**src/rtl/button_debouncer_pkg.sv**
```systemverilog
// rtl/button_debouncer_pkg.sv - shared types and constants for the button debouncer
//
// Contents:
//   SYNC_STAGES    number of flops in the pad-input synchroniser
//   state_t        debounce FSM state encoding (2 bits)
//   counter_width  width helper for the stability and repeat counters

package button_debouncer_pkg;

    localparam int SYNC_STAGES = 2;

    typedef enum logic [1:0] {
        IDLE         = 2'd0,
        PRESS_WAIT   = 2'd1,
        PRESSED      = 2'd2,
        RELEASE_WAIT = 2'd3
    } state_t;

    // $clog2 of the period, never less than one bit (a disabled repeat
    // period of 0 still gets a 1-bit counter).
    function automatic int counter_width(input int n);
        return (n <= 2) ? 1 : $clog2(n);
    endfunction

endpackage

```
**src/rtl/sync_2ff.sv**
```systemverilog
// rtl/sync_2ff.sv - two-flop synchroniser for asynchronous pad inputs
//
// Ports:
//   clk      in   system clock, rising edge
//   reset_n  in   asynchronous active-low reset, clears all stages to 0
//   d        in   asynchronous input
//   q        out  input synchronised to clk

module sync_2ff
    import button_debouncer_pkg::*;
(
    input  logic clk,
    input  logic reset_n,
    input  logic d,
    output logic q
);

    logic [SYNC_STAGES-1:0] stages;

    always_ff @(posedge clk or negedge reset_n) begin
        if (!reset_n) begin
            stages <= '0;
        end else begin
            stages <= {stages[SYNC_STAGES-2:0], d};
        end
    end

    assign q = stages[SYNC_STAGES-1];

endmodule

```
**src/rtl/button_debouncer.sv**
```systemverilog
// rtl/button_debouncer.sv - synchronise, debounce and edge-detect a push button
//
// Parameters:
//   STABLE_CYCLES  samples at the new level needed to accept a transition (2..65535)
//   REPEAT_CYCLES  auto-repeat period while held; 0 disables (else 2..65535)
//
// Ports:
//   clk            in   system clock, rising edge
//   reset_n        in   asynchronous active-low reset
//   btn_raw        in   raw, bouncing, asynchronous pad input (active high)
//   btn_level      out  debounced level
//   press_pulse    out  one-cycle pulse on accepted press and each auto-repeat
//   release_pulse  out  one-cycle pulse on accepted release

module button_debouncer
    import button_debouncer_pkg::*;
#(
    parameter int STABLE_CYCLES = 16,
    parameter int REPEAT_CYCLES = 0
)
(
    input  logic clk,
    input  logic reset_n,
    input  logic btn_raw,
    output logic btn_level,
    output logic press_pulse,
    output logic release_pulse
);

    localparam int CW = counter_width(STABLE_CYCLES);
    localparam int RW = counter_width(REPEAT_CYCLES);
    localparam bit REPEAT_EN = (REPEAT_CYCLES != 0);
    localparam logic [CW-1:0] CNT_LAST = CW'(STABLE_CYCLES - 1);
    localparam logic [RW-1:0] RPT_LAST = REPEAT_EN ? RW'(REPEAT_CYCLES - 1) : '0;

    if (STABLE_CYCLES < 2 || STABLE_CYCLES > 65535) begin : g_bad_stable
        $error("button_debouncer: STABLE_CYCLES must be in 2..65535");
    end

    if (REPEAT_CYCLES != 0 && (REPEAT_CYCLES < 2 || REPEAT_CYCLES > 65535)) begin : g_bad_repeat
        $error("button_debouncer: REPEAT_CYCLES must be 0 or in 2..65535");
    end

    logic            sync_q;
    state_t          state_q;
    state_t          state_d;
    logic [CW-1:0]   cnt_q;
    logic [CW-1:0]   cnt_d;
    logic [RW-1:0]   rpt_q;
    logic [RW-1:0]   rpt_d;
    logic            level_d;
    logic            press_d;
    logic            release_d;

    sync_2ff u_sync (
        .clk     (clk),
        .reset_n (reset_n),
        .d       (btn_raw),
        .q       (sync_q)
    );

    always_ff @(posedge clk or negedge reset_n) begin
        if (!reset_n) begin
            state_q       <= IDLE;
            cnt_q         <= '0;
            rpt_q         <= '0;
            btn_level     <= 1'b0;
            press_pulse   <= 1'b0;
            release_pulse <= 1'b0;
        end else begin
            state_q       <= state_d;
            cnt_q         <= cnt_d;
            rpt_q         <= rpt_d;
            btn_level     <= level_d;
            press_pulse   <= press_d;
            release_pulse <= release_d;
        end
    end

    // The window counter is compared before it is incremented and cleared
    // on every state change, so it never needs to hold STABLE_CYCLES itself.
    always_comb begin
        state_d   = state_q;
        cnt_d     = cnt_q;
        rpt_d     = rpt_q;
        level_d   = btn_level;
        press_d   = 1'b0;
        release_d = 1'b0;

        unique case (state_q)
            IDLE: begin
                if (sync_q) begin
                    state_d = PRESS_WAIT;
                    cnt_d   = CW'(1);
                end
            end

            PRESS_WAIT: begin
                if (!sync_q) begin
                    state_d = IDLE;
                    cnt_d   = '0;
                end else if (cnt_q == CNT_LAST) begin
                    state_d = PRESSED;
                    cnt_d   = '0;
                    rpt_d   = '0;
                    level_d = 1'b1;
                    press_d = 1'b1;
                end else begin
                    cnt_d = cnt_q + CW'(1);
                end
            end

            PRESSED: begin
                if (!sync_q) begin
                    state_d = RELEASE_WAIT;
                    cnt_d   = CW'(1);
                end else if (REPEAT_EN) begin
                    if (rpt_q == RPT_LAST) begin
                        press_d = 1'b1;
                        rpt_d   = '0;
                    end else begin
                        rpt_d = rpt_q + RW'(1);
                    end
                end
            end

            RELEASE_WAIT: begin
                // A bounce back to 1 returns to PRESSED silently and restarts
                // the repeat period from zero.
                if (sync_q) begin
                    state_d = PRESSED;
                    cnt_d   = '0;
                    rpt_d   = '0;
                end else if (cnt_q == CNT_LAST) begin
                    state_d   = IDLE;
                    cnt_d     = '0;
                    level_d   = 1'b0;
                    release_d = 1'b1;
                end else begin
                    cnt_d = cnt_q + CW'(1);
                end
            end

            default: begin
                state_d = IDLE;
                cnt_d   = '0;
                rpt_d   = '0;
            end
        endcase
    end

endmodule

```
**config.mk**
```make
export PLATFORM = asap7
export DESIGN_NAME = button_debouncer
export DESIGN_NICKNAME = d
export VERILOG_FILES = /design/src/rtl/button_debouncer_pkg.sv /design/src/rtl/sync_2ff.sv /design/src/rtl/button_debouncer.sv
export SDC_FILE = /design/constraint.sdc
export NUM_CORES = 1
export LEC_CHECK = 0
export BUFFER_PORTS_ARGS = -buffer_cell BUFx2_ASAP7_75t_R
export CAP_MARGIN = 20
export CELL_PAD_IN_SITES_DETAIL_PLACEMENT = 0
export CELL_PAD_IN_SITES_GLOBAL_PLACEMENT = 1
export CORE_MARGIN = 1
export CORE_UTILIZATION = 48
export CORNER = BC
export DETAILED_ROUTE_END_ITERATION = 6
export GPL_TIMING_DRIVEN = 0
export PLACE_DENSITY_LB_ADDON = 0.1
export SYNTH_ARGS = -nofsm -noshare
export SYNTH_HDL_FRONTEND = slang
export SYNTH_SLANG_ARGS = --single-unit
```
**constraint.sdc**
```tcl
# times in ps, capacitances in fF
create_clock -name clk -period 260 [get_ports clk]
set_clock_uncertainty 10 [all_clocks]
set_input_delay 13 -clock clk [delete_from_list [all_inputs] [get_ports clk]]
set_output_delay 13 -clock clk [all_outputs]
set_load 3 [all_outputs]
```
==> flow_summary.json <==
{
  "status": "finished clean",
  "m4_usage": 0.0181,
  "via_per_inst": 5.08,
  "clkLatencyLatePin_ps": 30,
  "grt_pass1_vias": 486,
  "max_freq_mhz": 5950,
  "crit_slowest_cell": "DFFASRHQNx1",
  "final_common_cell": "BUFx2",
  "cp.depth": 4,
  "slowest_delay_ps": 59,
  "syn-cell-area_um2": 7.74,
  "dr.pass1.iters": 1,
  "gr-total-overflow": 0,
  "cp.required_ps": 273,
  "path_cells": "OR5x1 -> INVx2 -> AND3x4 -> AOI211x1",
  "min_period_ps": 168,
  "critPathKind": "reg -> reg",
  "drive_gt1_frac": 0.382,
  "synth_area_leader_cell": "DFFASRHQNx1",
  "synth.avg_cell_area_um2": 0.152,
  "rsz0062_at_grt": "false",
  "synth_cells": 51,
  "htreeDepth": 1,
  "tightest_slew_ps": 46.0,
  "core.rowCount": 14,
  "io_pins": 6,
  "slew_viol_final": 0,
  "relSlewSlack": 0.856,
  "drc": 0,
  "wire_per_inst_um": 1.05,
  "fp.coreArea_um2": 14.9,
  "critPathMaxFanout": 7,
  "finalSetupTns_ps": 0,
  "maxCapViolations": 0,
  "worstSetupStartpointType": "flip-flop",
  "hold_class": "in -> async",
  "cts.path.max_buffers": 2,
  "setup_viol": 0,
  "synth.distinct_cells": 21,
  "synth.area.top_cells": "DFFASRHQNx1 (54%), INVx1 (5.6%), OA21x2 (5.3%)",
  "hpwl_um": 80.5,
  "yosysSeqAreaShare": 0.539,
  "dieWidth_um": 6.02,
  "p_leak_uw": 0.00440,
  "routabilityCongestion": 0.490,
  "p_per_area_nw_per_um2": 13000,
  "path_clk_slew_ps": 16,
  "fin_crit_sh": 0.647,
  "cts_tree": "built",
  "ys_seq_elements": 11,
  "cts_resized": 0,
  "yosysWarnings": 1,
  "grt_util_m2": 0.0856,
  "diodes": 0,
  "grt_first_pass_wirelength_um": 190,
  "rr_worst_depth": 4,
  "die_y_um": 6.02,
  "hold_violations": 0,
  "cp_num_buf_inv": 1,
  "die-area_um2": 36.2,
  "fin_area_um2": 10.2,
  "ir_worst_vdd_mv": 3.55,
  "synth_top_area_frac": 0.539,
  "arrival_ps": 181,
  "cts_buffers": 3,
  "area_growth_pct": 32.4,
  "grt.busiest_layer": "M2",
  "grt_usage": 0.0426,
  "place_area_um2": 9.36,
  "cts.sinks": 11,
  "crit_family": "simple AND/OR/NAND/NOR gates",
  "nNetsFinal": 80,
  "cts_setup_buffers": 0,
  "drt_iter0_markers": 0,
  "grtUsagem3": 0.0850,
  "drt_wl_total_um": 109,
  "portBuffers": 5,
  "timing.hold.ws_ps": 6.08,
  "cts_root_buffer": "BUFx2",
  "endpoint_kind": "flip-flop",
  "initial_core_util": 0.520,
  "grt_max_degree": 12,
  "layout_common_cells": "BUFx2 (14), DFFASRHQNx1 (11), TIEHIx1 (11)",
  "drtAntennaViolNets": 0,
  "n_fill_cell": 85,
  "num_vias": 528
}
[cells by family after synthesis]
group                     Yosys count  share of synthesized area
AOI/OAI and AO/OA                  13                      0.186
and+or+nand+nor                    13                      0.166
buffers and inverters              12                     0.0829
DFF                                11                      0.539
xor gates and xnor gates            1                     0.0207
other                               1                    0.00565
[tightest hold or removal path, cell delays in order]
cell	delay (ps)
BUFx2	10
BUFx2	11
BUFx2	11
BUFx2	23
[synth_stat cells (all sizes together)]
master and n:
AND2 2, OA21 4, DFFASRHQN 11, AND3 2
AO32 1, OR2 2, NAND2 1, INV 11
TIEHI 1, OA211 2, BUF 1, OR5 1
AO21 3, OR3 2, AO22 1, AOI211 1
OAI21 1, XNOR2 1, NOR2 3
[per-stage QoR]
step           power (µW)  instances  setup slack, ps  utilization
2_1_floorplan        65.2         61              104            -
3_3_place_gp         68.1         94             96.6        0.628
3_5_place_dp         68.3         94             96.5        0.628
4_1_cts               133        104             92.8        0.688
5_1_grt               137        104             88.6        0.688
6_report              133        104             91.8        0.688
[layout make-up]
cell class	count	area, µm²	area share
plain buffers	1	0.146	0.0142
repair buffers	11	0.802	0.0782
tie cells	11	0.481	0.0469
well taps	28	0.816	0.0797
inverters	11	0.496	0.0484
clock buffers	4	0.452	0.0441
flip-flops and latches	11	4.17	0.407
multi-input cells	27	2.89	0.282
[per-layer routing]
layer / routed length (µm) / part of all wire
M6: 0 / 0
M5: 4 / 0.037
M2: 39 / 0.36
M7: 0 / 0
M4: 10 / 0.092
M3: 54 / 0.50
[registers in the layout, summed over array words and instances, names as in the netlist]
register,cells
btn_level,1
cnt_q,4
press_pulse,1
release_pulse,1
state_q,2
u_sync.stages,2
[worst paths after layout]
check	endpoint	slack (ps)	from
max	btn_level	92	cnt_q[0]
min reg2reg	u_sync.stages[1]	21	u_sync.stages[0]
max in group asynchronous	cnt_q[0]	223	reset_n
min	btn_level	6	reset_n
max reg2reg	btn_level	92	cnt_q[0]
min in group clk	u_sync.stages[0]	7	btn_raw
[power breakdown]
group	internal [µW]	switching (µW)	leakage, µW
clock	41.3	23.0	0.000359
sequential	45.8	4.49	0.00119
combinational	10.3	8.54	0.00286
total	97.4	36.1	0.00440
[what timing repair did]
item / 4_1_cts / 5_1_grt
endpoints found under the hold margin: 12 / 0
endpoints found under the setup margin: 0 / 0
hold buffers: 6 / 0
No activity file was read; power rests on OpenSTA's default activity.
